**src/rtl/cskip_pkg.sv**
```systemverilog
// Shared types and default sizing for the sequential carry-skip adder.
package cskip_pkg;

  localparam int DEF_WIDTH = 32;
  localparam int DEF_SLICE = 4;

  typedef enum logic [1:0] {
    IDLE = 2'd0,
    RUN  = 2'd1,
    DONE = 2'd2
  } state_t;

endpackage

```
**src/rtl/cskip_slice.sv**
```systemverilog
// One SLICE-bit carry-skip group: a ripple core whose carry-out is bypassed
// by the group carry-in whenever every bit position propagates.
module cskip_slice
  import cskip_pkg::*;
#(
  parameter int SLICE = DEF_SLICE
) (
  input  logic [SLICE-1:0] term1,
  input  logic [SLICE-1:0] term2,
  input  logic             cin,
  output logic [SLICE-1:0] sum,
  output logic             cout,
  output logic             prop
);

  logic [SLICE-1:0] bit_prop;
  logic             ripple_cout;

  always_comb begin
    logic carry;
    bit_prop = term1 ^ term2;
    carry    = cin;
    sum      = '0;
    for (int i = 0; i < SLICE; i++) begin
      sum[i] = bit_prop[i] ^ carry;
      carry  = (term1[i] & term2[i]) | (bit_prop[i] & carry);
    end
    ripple_cout = carry;
  end

  assign prop = &bit_prop;
  // When the whole group propagates, cin reaches cout without the ripple path.
  assign cout = prop ? cin : ripple_cout;

endmodule

```
**src/rtl/cskip_seq_adder.sv**
```systemverilog
// Sequential carry-skip adder: one SLICE-bit group per cycle through a single
// combinational slice, with valid/ready handshakes on request and result.
module cskip_seq_adder
  import cskip_pkg::*;
#(
  parameter  int WIDTH  = DEF_WIDTH,
  parameter  int SLICE  = DEF_SLICE,
  localparam int NSLICE = WIDTH / SLICE,
  localparam int CW     = $clog2(NSLICE + 1)
) (
  input  logic             i_clk,
  input  logic             i_rst_n,
  input  logic             i_valid,
  output logic             o_ready,
  input  logic [WIDTH-1:0] i_add_term1,
  input  logic [WIDTH-1:0] i_add_term2,
  input  logic             i_cin,
  output logic             o_valid,
  input  logic             i_ready,
  output logic [WIDTH-1:0] o_result,
  output logic             o_cout,
  output logic [CW-1:0]    o_skip_cnt
);

  localparam int IW = (NSLICE > 1) ? $clog2(NSLICE) : 1;

  if ((WIDTH % SLICE) != 0) begin : g_width_check
    $error("cskip_seq_adder: WIDTH (%0d) must be a multiple of SLICE (%0d)", WIDTH, SLICE);
  end

  state_t           state;
  logic [WIDTH-1:0] term1_q;
  logic [WIDTH-1:0] term2_q;
  logic [WIDTH-1:0] acc;
  logic [WIDTH-1:0] acc_next;
  logic             carry_q;
  logic [IW-1:0]    idx;
  logic [CW-1:0]    skip_acc;
  logic [CW-1:0]    skip_next;
  int               base;
  logic [SLICE-1:0] slice_a;
  logic [SLICE-1:0] slice_b;
  logic [SLICE-1:0] slice_sum;
  logic             slice_cout;
  logic             slice_prop;
  logic             last_slice;

  assign base       = int'(idx) * SLICE;
  assign slice_a    = term1_q[base +: SLICE];
  assign slice_b    = term2_q[base +: SLICE];
  assign last_slice = (idx == IW'(NSLICE - 1));

  cskip_slice #(
    .SLICE (SLICE)
  ) u_slice (
    .term1 (slice_a),
    .term2 (slice_b),
    .cin   (carry_q),
    .sum   (slice_sum),
    .cout  (slice_cout),
    .prop  (slice_prop)
  );

  // Working sum is built in acc; the visible outputs only change on entering DONE.
  always_comb begin
    acc_next              = acc;
    acc_next[base +: SLICE] = slice_sum;
    skip_next             = skip_acc + CW'(slice_prop);
  end

  always_ff @(posedge i_clk or negedge i_rst_n) begin
    if (!i_rst_n) begin
      state      <= IDLE;
      o_ready    <= 1'b1;
      o_valid    <= 1'b0;
      o_result   <= '0;
      o_cout     <= 1'b0;
      o_skip_cnt <= '0;
      term1_q    <= '0;
      term2_q    <= '0;
      acc        <= '0;
      carry_q    <= 1'b0;
      idx        <= '0;
      skip_acc   <= '0;
    end else begin
      case (state)
        IDLE: begin
          if (i_valid) begin
            term1_q  <= i_add_term1;
            term2_q  <= i_add_term2;
            carry_q  <= i_cin;
            acc      <= '0;
            idx      <= '0;
            skip_acc <= '0;
            o_ready  <= 1'b0;
            state    <= RUN;
          end
        end
        RUN: begin
          acc      <= acc_next;
          carry_q  <= slice_cout;
          skip_acc <= skip_next;
          if (last_slice) begin
            o_result   <= acc_next;
            o_cout     <= slice_cout;
            o_skip_cnt <= skip_next;
            o_valid    <= 1'b1;
            state      <= DONE;
          end else begin
            idx <= idx + IW'(1);
          end
        end
        DONE: begin
          if (i_ready) begin
            o_valid <= 1'b0;
            o_ready <= 1'b1;
            state   <= IDLE;
          end
        end
        default: begin
          o_valid <= 1'b0;
          o_ready <= 1'b1;
          state   <= IDLE;
        end
      endcase
    end
  end

endmodule
```
**config.mk**
```make
export PLATFORM = asap7
export DESIGN_NAME = cskip_seq_adder
export DESIGN_NICKNAME = d
export VERILOG_FILES = /design/src/rtl/cskip_pkg.sv /design/src/rtl/cskip_slice.sv /design/src/rtl/cskip_seq_adder.sv
export SDC_FILE = /design/constraint.sdc
export NUM_CORES = 1
export LEC_CHECK = 0
export BUFFER_PORTS_ARGS = -buffer_cell BUFx3_ASAP7_75t_R
export CAP_MARGIN = 20
export CORE_MARGIN = 2.5
export CORE_UTILIZATION = 45
export CORNER = BC
export DETAILED_ROUTE_END_ITERATION = 8
export PLACE_DENSITY = 0.71
export SYNTH_ARGS = -nofsm -noshare
export SYNTH_HDL_FRONTEND = slang
export SYNTH_SLANG_ARGS = --single-unit
```
**constraint.sdc**
```tcl
# times in ps, capacitances in fF
create_clock -name i_clk -period 470 [get_ports i_clk]
set_clock_uncertainty 20 [all_clocks]
set_input_delay 94 -clock i_clk [delete_from_list [all_inputs] [get_ports i_clk]]
set_output_delay 94 -clock i_clk [all_outputs]
set_load 2 [all_outputs]
```
==> flow_summary.ini, run 1 <==
[sta]
tightest_slew_ps = 186
fin_crit_ps = 375
rsz0062_at_grt = false
slew_headroom_pct = 41.9
fmax_ghz = 2.66
finalHoldViolCount = 0
worst_slack_ps = 94.6
whs_ps = 18.3
setup_violations = 0
slew_viol_final = 0
setup_tns_ps = 0
period_share_pct = 79.9

[logic_synthesis]
synth_top_flop_cell = DFFASRHQNx1
synth_cell_types = 37
yosysMostFrequentCell = DFFASRHQNx1
avgSynthCellArea_sq_um = 0.153
ys_seq_area_share_pct = 53.0
ys_seq_elements = 141
netlist_top_cells_area = DFFASRHQNx1 (53%), AO21x1 (8.1%), NOR2x1 (6.2%)
synth.top_cell.area_share_pct = 53.0
yosysTopAreaCell = DFFASRHQNx1
ys_warn_count = 1
syn_area_sq_um = 101
async_flop_share_pct = 100
synthCells = 658
synthTopCellsByCount = DFFASRHQNx1 (141), AO21x1 (94), NOR2x1 (71)

[final_layout]
fin_nets = 970
n_antenna_cell = 0
areaGrowthSynthToFinish_pct = 21.7
drive_gt1_share_pct = 25.6
stdcell_count = 1015

[cts]
clockBufferDepth = 2
cts.sinks = 141
cts_root_buffer = BUFx4
holdBufCountCts = 0
clk_latency_ps = 62
postCtsSetupRepairBufs = 2
clk_transition_reported_paths_ps = 12
cts-resized-gates = 0
htree_num_levels = 4
numCtsBuffers = 17
cts_tree = built

[routing]
m2Wirelength_um = 789
top_layer = M5
vias_per_cell = 6.60
drc = 0
dr_wl_m4_um = 255
finalWirelength_mm = 2.11
via_count = 6695
wire_per_inst_um = 2.08
wl_m3_um = 960
drt-pass1-iter-count = 4
ant_nets = 0
drt_iter0_markers = 292

[place]
io_buffers = 107
place.gp.congestion = 0.541
dp.cells = 984
post-place-ws_ps = -23.4
post-dp-hpwl_mm = 1.61

[worst_setup_path]
worstSetupPathType = reg2reg
r2r_end = acc[15]$_DFFE_PN0P_
arrival_ps = 400
cpPeakStageDelay_ps = 50
crit_family = adder cells
critPathLaunch = idx[1]$_DFFE_PN0P_
cp-endpoint = acc[15]$_DFFE_PN0P_
worst-r2r-cell-count = 15
cpMaxStageDelayCell = DFFASRHQNx1
cp-end-kind = register
r2r_start = idx[1]$_DFFE_PN0P_
r2r_slack_ps = 95
cp_num_cells = 15
path_cells = BUFx6f -> AND2x2 -> AO21x1 -> AO21x1 -> AOI221x1 -> FAx1 -> INVx1 -> FAx1 -> INVx1 -> FAx1 -> INVx1 -> FAx1 -> BUFx3 -> BUFx3 -> OAI22x1
crit_required_ps = 494
cpMostUsedCell = FAx1
cp-start-kind = register
critPathMaxFanout = 21
path_buf_inv = 6

[global_routing]
grt_use_total_pct = 6.34
grt_overflow_total = 0
grt_max_degree = 73
grt_pass1_wl_mm = 3.28
grt_pass1_vias = 6025

[pwr]
power_density_mw_per_mm2 = 23800
power_uw = 2920
peakVddDrop_mv = 9.84
p_leak_uw = 0.0563

[min_path]
holdCritPathClass = reg2reg

[job]
maxCapViolCount = 0

[floorplanning]
die_w_um = 20.0
rows = 54
start_util_pct = 46.4
die_h_um = 20.0
core_sq_um = 217
io_pins = 108
die-area_sq_um = 399

[outcome]
status = finished clean
==> cell type report <==
type                       instances  area [sq um]
timing repair buffer             128          11.6
clock inverter                     4         0.335
tie                              141          6.17
clock buffer                      25          4.64
tap                              108          3.15
multi-input combinational        398          40.4
sequential                       141          53.5
inverter                          70          3.09
fill                            1138          94.5
==> worst min path at each step <==
stage                        start                   to  slack (ps)  cells after the start
3_5_place_dp   acc[17]$_DFFE_PN0P_  acc[17]$_DFFE_PN0P_          18                      1
5_1_grt        acc[17]$_DFFE_PN0P_  acc[17]$_DFFE_PN0P_          19                      1
2_1_floorplan  acc[16]$_DFFE_PN0P_  acc[16]$_DFFE_PN0P_          17                      1
4_1_cts        acc[17]$_DFFE_PN0P_  acc[17]$_DFFE_PN0P_          18                      1
3_3_place_gp   acc[18]$_DFFE_PN0P_  acc[18]$_DFFE_PN0P_          17                      1
6_report       acc[17]$_DFFE_PN0P_  acc[17]$_DFFE_PN0P_          18                      1
==> registers in the layout, indices dropped and copies added, names as in the netlist <==
signal,count
idx,3
o_result,32
carry_q,1
term1_q,32
skip_acc,4
o_ready,1
o_skip_cnt,4
state,2
acc,28
o_valid,1
o_cout,1
term2_q,32
==> placed cells by master, fill, tap and decap left out, drive strengths merged <==
cell       count
AND2          21
AND3          17
AND4           2
AND5          12
AO21          96
AO22           1
AO32           3
AOI21         17
AOI211         1
AOI22          2
AOI221         3
BUF          153
DFFASRHQN    141
FA             4
INV           74
NAND2         46
NOR2          71
NOR3           2
OA21          29
OA211         15
OAI21          4
OAI22         28
OR2            2
OR3            8
OR4            7
OR5            1
TIEHI        141
XNOR2          5
XOR2           1
==> cell families (layout without fill, tap and decap cells) <==
logic type	after synthesis	in the layout	share of synthesized area, %
compound gates	199	199	21.0
simple gates	189	189	17.0
flops	141	141	53.0
buf+inv	118	227	7.11
xor+xnor	6	6	0.997
fa+ha+maj	4	4	0.809
other cells	1	141	0.0433
==> worst reg2reg max path: stages (launching register included) <==
cell	delay [ps]
DFFASRHQNx1	50
BUFx6f	23
AND2x2	23
AO21x1	11
AO21x1	15
AOI221x1	24
FAx1	27
INVx1	13
FAx1	17
INVx1	13
FAx1	17
INVx1	14
FAx1	41
BUFx3	18
BUFx3	20
OAI22x1	13
==> metal layers <==
layer | track usage, % | up-vias
M4 | 3.36 | 62
M5 | 2.59 | 0
M6 | 0 | 0
M7 | 0 | -
M3 | 11.3 | 385
M1 | - | 2531
M2 | 14.0 | 3717
==> through the flow <==
| stage | util (%) | instance area [sq um] |
|---|---|---|
| 2_1_floorplan | - | 107 |
| 3_3_place_gp | 54.1 | 118 |
| 3_5_place_dp | 54.1 | 118 |
| 4_1_cts | 56.5 | 123 |
| 5_1_grt | 56.5 | 123 |
| 6_report | 56.5 | 123 |
==> report_power, final <==
| group | switching (uW) | internal, uW | total [uW] |
|---|---|---|---|
| clock | 173 | 275 | 448 |
| combinational | 883 | 719 | 1600 |
| sequential | 154 | 717 | 871 |
| total | 1210 | 1710 | 2920 |
Power figures use the tool's default switching activity.
==> inputs of run 2 (changes only) <==
==> constraint.sdc (replaced) <==
# times in ps, capacitances in fF
create_clock -name i_clk -period 380 [get_ports i_clk]
set_clock_uncertainty 20 [all_clocks]
set_input_delay 76 -clock i_clk [delete_from_list [all_inputs] [get_ports i_clk]]
set_output_delay 76 -clock i_clk [all_outputs]
set_load 2 [all_outputs]
==> flow_summary.ini, run 2 (synthesis gave the netlist of run 1 again) <==
[place]
post-dp-hpwl_mm = 1.65
place.gp.congestion = 0.549
post-place-ws_ps = 6.54
dp.cells = 995
io_buffers = 107

[outcome]
status = finished clean

[min_path]
holdCritPathClass = in2reg

[floorplanning]
die-area_sq_um = 399
io_pins = 108
die_w_um = 20.0
start_util_pct = 46.4
rows = 54
core_sq_um = 217
die_h_um = 20.0

[pwr]
p_leak_uw = 0.0574
power_density_mw_per_mm2 = 29600
power_uw = 3670
peakVddDrop_mv = 12.5

[sta]
rsz0062_at_grt = false
slew_viol_final = 0
setup_tns_ps = 0
slew_headroom_pct = 51.2
worst_slack_ps = 18.8
finalHoldViolCount = 0
period_share_pct = 95.0
tightest_slew_ps = 156
setup_violations = 0
fmax_ghz = 2.77
fin_crit_ps = 361

[worst_setup_path]
cp-endpoint = acc[23]$_DFFE_PN0P_
worst-r2r-cell-count = 15
crit_required_ps = 405
r2r_end = acc[23]$_DFFE_PN0P_
cp-end-kind = register
r2r_slack_ps = 19
r2r_start = idx[1]$_DFFE_PN0P_
critPathMaxFanout = 23
critPathLaunch = idx[1]$_DFFE_PN0P_
arrival_ps = 386
cp-start-kind = register
worstSetupPathType = reg2reg

[cts]
clk_latency_ps = 63
cts_tree = built
cts_root_buffer = BUFx4
clockBufferDepth = 2
htree_num_levels = 4
numCtsBuffers = 17
cts.sinks = 141
clk_transition_reported_paths_ps = 13
cts-resized-gates = 0

[global_routing]
grt_overflow_total = 0
grt_pass1_wl_mm = 3.34
grt_max_degree = 60
grt_pass1_vias = 6101
grt_use_total_pct = 6.49

[routing]
finalWirelength_mm = 2.16
vias_per_cell = 6.54
drt-pass1-iter-count = 4
drc = 0
drt_iter0_markers = 210
wire_per_inst_um = 2.10
via_count = 6725
ant_nets = 0

[final_layout]
fin_nets = 981
drive_gt1_share_pct = 26.6
reg_top3 = o_result x32, term1_q x32, term2_q x32
n_antenna_cell = 0
areaGrowthSynthToFinish_pct = 22.9
final_cell_mix = DFFASRHQNx1 (141), TIEHIx1 (141), BUFx3 (132)
final_util_pct = 57.1
stdcell_count = 1028

[job]
maxCapViolCount = 0
run 2: how the worst min path moves through the flow:
stage	depth (start not counted)	from	end	slack, ps
floorplan	1	acc[16]$_DFFE_PN0P_	acc[16]$_DFFE_PN0P_	17
finish	2	i_add_term1[21]	term1_q[21]$_DFFE_PN0P_	4
detailed placement	1	acc[19]$_DFFE_PN0P_	acc[19]$_DFFE_PN0P_	18
CTS	2	i_add_term1[3]	term1_q[3]$_DFFE_PN0P_	2
global route	2	i_add_term1[21]	term1_q[21]$_DFFE_PN0P_	1
global placement	1	acc[18]$_DFFE_PN0P_	acc[18]$_DFFE_PN0P_	18
run 2: where the power goes:
group          leakage [uW]  internal [uW]  switching [uW]  total (uW)
Combinational        0.0367            913            1100        2010
Clock               0.00482            363             214         577
Sequential           0.0159            887             192        1080
Total                0.0574           2160            1500        3670
run 2: repair_timing:
action / CTS / global route
setup buffers: 0 / 2
hold buffers: 0 / 0
setup endpoints to repair: 0 / 7
run 2: metal layers:
layer,up-vias,routed length [um],global-route usage [%]
M7,-,0,0
M6,0,0,0
M5,0,94,2.40
M4,68,234,3.33
M3,354,1020,12.2
M2,3749,810,14.0
M1,2554,-,-
run 2: worst max-delay path, stage by stage, from the launching register on:
cell         delay (ps)
DFFASRHQNx1          45
BUFx6f               23
AND2x2               19
AO21x1               11
AO21x1               15
AOI221x1             24
FAx1                 26
INVx1                13
FAx1                 17
INVx1                13
FAx1                 17
INVx1                13
FAx1                 36
BUFx3                18
BUFx3                20
OAI22x1              11
run 2: layout make-up:
type                    count  area [sq um]
fillers                  1136          93.2
flip-flops and latches    141          53.5
multi-input cells         398          40.4
repair buffers            139          12.6
tie cells                 141          6.17
clock buffers              28          5.02
well taps                 108          3.15
inverters                  70          3.09
clock inverters             3         0.248
run 2: through the flow:
step	hold slack, ps	instance area [sq um]
after global placement	17.6	119
final	4.17	124
after floorplan	16.6	107
after global routing	1.37	124
after CTS	2.47	124
after detailed placement	17.8	119
==> inputs of run 3 (changes only) <==
--- a/config.mk
+++ b/config.mk
@@ -7,6 +7,7 @@
 export LEC_CHECK = 0
 export BUFFER_PORTS_ARGS = -buffer_cell BUFx3_ASAP7_75t_R
 export CAP_MARGIN = 20
+export CORE_ASPECT_RATIO = 1.2
 export CORE_MARGIN = 2.5
 export CORE_UTILIZATION = 45
 export CORNER = BC
==> constraint.sdc (replaced) <==
# times in ps, capacitances in fF
create_clock -name i_clk -period 380 [get_ports i_clk]
set_clock_uncertainty 20 [all_clocks]
set_input_delay 19 -clock i_clk [delete_from_list [all_inputs] [get_ports i_clk]]
set_output_delay 19 -clock i_clk [all_outputs]
set_load 2 [all_outputs]
==> flow_summary.ini, run 3 (synthesis gave the netlist of run 1 again) <==
[worst_setup_path]
crit_family = adder cells
critPathMaxFanout = 7
worstSetupPathType = reg2reg
crit_required_ps = 405
cp-end-kind = register
cp-start-kind = register
path_buf_inv = 5
path_cells = BUFx6f -> NOR2x2 -> AND2x4 -> AO32x1 -> AOI221x1 -> FAx1 -> INVx1 -> FAx1 -> INVx1 -> FAx1 -> INVx1 -> FAx1 -> BUFx3 -> OAI22x1
cpMaxStageDelayCell = DFFASRHQNx1
cpMostUsedCell = FAx1
arrival_ps = 392
cpPeakStageDelay_ps = 55

[sta]
tightest_slew_ps = 156
slew_headroom_pct = 51.4
fmax_ghz = 2.72
finalHoldViolCount = 0
period_share_pct = 96.6
setup_violations = 0
rsz0062_at_grt = true
fin_crit_ps = 367
slew_viol_final = 0
whs_ps = 3.10

[global_routing]
grt_pass1_vias = 7125
grt_overflow_total = 0
grt_pass1_wl_mm = 3.77
grt_max_degree = 72
grt_use_total_pct = 7.31

[place]
post-dp-hpwl_mm = 1.66
dp.cells = 996
io_buffers = 107
place.gp.congestion = 0.559
place_area_sq_um = 118

[floorplanning]
rows = 60
io_pins = 108
start_util_pct = 45.8
die_h_um = 21.4
die_w_um = 18.7
die-area_sq_um = 400
core_sq_um = 220

[cts]
cts.sinks = 141
clockBufferDepth = 2
cts_root_buffer = BUFx4
clk_latency_ps = 65
numCtsBuffers = 17
cts_tree = built
clk_transition_reported_paths_ps = 13
htree_num_levels = 4

[final_layout]
n_antenna_cell = 0
drive_gt1_share_pct = 46.3
final_util_pct = 67.5
fin_area_sq_um = 149
areaGrowthSynthToFinish_pct = 47.4
reg_top3 = o_result x32, term1_q x32, term2_q x32
final_cell_mix = BUFx2 (337), DFFASRHQNx1 (141), TIEHIx1 (141)
fin_nets = 1315
stdcell_count = 1374
layout_commonest_cell = BUFx2

[job]
maxCapViolCount = 0

[outcome]
status = finished clean

[routing]
dr_wl_m4_um = 286
drc = 0
wl_m3_mm = 1.48
m2Wirelength_um = 868
wire_per_inst_um = 1.98
drt-pass1-iter-count = 4
ant_nets = 0
drt_iter0_markers = 291
finalWirelength_mm = 2.73
vias_per_cell = 6.16
via_count = 8459

[pwr]
peakVddDrop_mv = 12.8
power_uw = 3870
power_density_mw_per_mm2 = 26000
p_leak_uw = 0.0717

[min_path]
holdCritPathClass = in2reg
run 3: changes by cell type in the layout (fill, tap and decap cells not counted), moves of 3 or more:
cell    change
INVx5       +3
INVx3       +3
BUFx12      -3
BUFx2     +332
run 3: where the power goes:
part / internal [uW] / total, uW / switching, uW
clock: 307 / 548 / 241
combinational: 1070 / 2240 / 1160
sequential: 887 / 1090 / 198
run 3: worst register-to-register path, stage delays in order (launching register included):
cell	delay [ps]
DFFASRHQNx1	55
BUFx6f	23
NOR2x2	11
AND2x4	17
AO32x1	19
AOI221x1	18
FAx1	22
INVx1	14
FAx1	17
INVx1	14
FAx1	18
INVx1	13
FAx1	45
BUFx3	29
OAI22x1	14
run 3: worst paths after layout:
path / start / endpoint / slack [ps] / cells past startpoint
min in group asynchronous: i_rst_n / o_skip_cnt[0]$_DFFE_PN0P_ / 10 / 6
setup reg to reg: idx[0]$_DFFE_PN0P_ / acc[15]$_DFFE_PN0P_ / 13 / 14
setup / recovery: idx[0]$_DFFE_PN0P_ / acc[15]$_DFFE_PN0P_ / 13 / 14
hold / removal: i_add_term1[18] / term1_q[18]$_DFFE_PN0P_ / 3 / 6
max in group asynchronous: i_rst_n / o_ready$_DFFE_PN1P_ / 270 / 6
hold reg to reg: acc[17]$_DFFE_PN0P_ / acc[17]$_DFFE_PN0P_ / 18 / 1
run 3: through the flow:
step           setup TNS, ps  setup slack, ps
6_report                   0             13.0
5_1_grt                -4.19            -1.97
4_1_cts                    0             12.5
3_5_place_dp               0             16.4
3_3_place_gp               0             21.0
2_1_floorplan              0             16.3
run 3: routing by layer:
layer	up-vias	part of all wire, %	GRT usage, %
M1	3224	-	-
M2	4663	32	14.9
M3	500	54	15.4
M4	72	10	3.33
M5	0	3.4	1.92
M6	0	0	0
M7	-	0	0
run 3: timing repair:
action,in CTS,in global routing
endpoints found under the hold margin,140,67
hold buffers,206,130
endpoints found under the setup margin,0,8
gates resized for setup,0,6
setup buffers,0,11
run 3: final cells by class:
class / instances / area (sq um)
Clock buffer: 20 / 3.95
Clock inverter: 11 / 1.18
Fill cell: 1051 / 71.7
Inverter: 70 / 3.09
Multi-Input combinational cell: 398 / 40.6
Sequential cell: 141 / 53.5
Tap cell: 120 / 3.50
Tie cell: 141 / 6.17
Timing Repair Buffer: 473 / 36.9
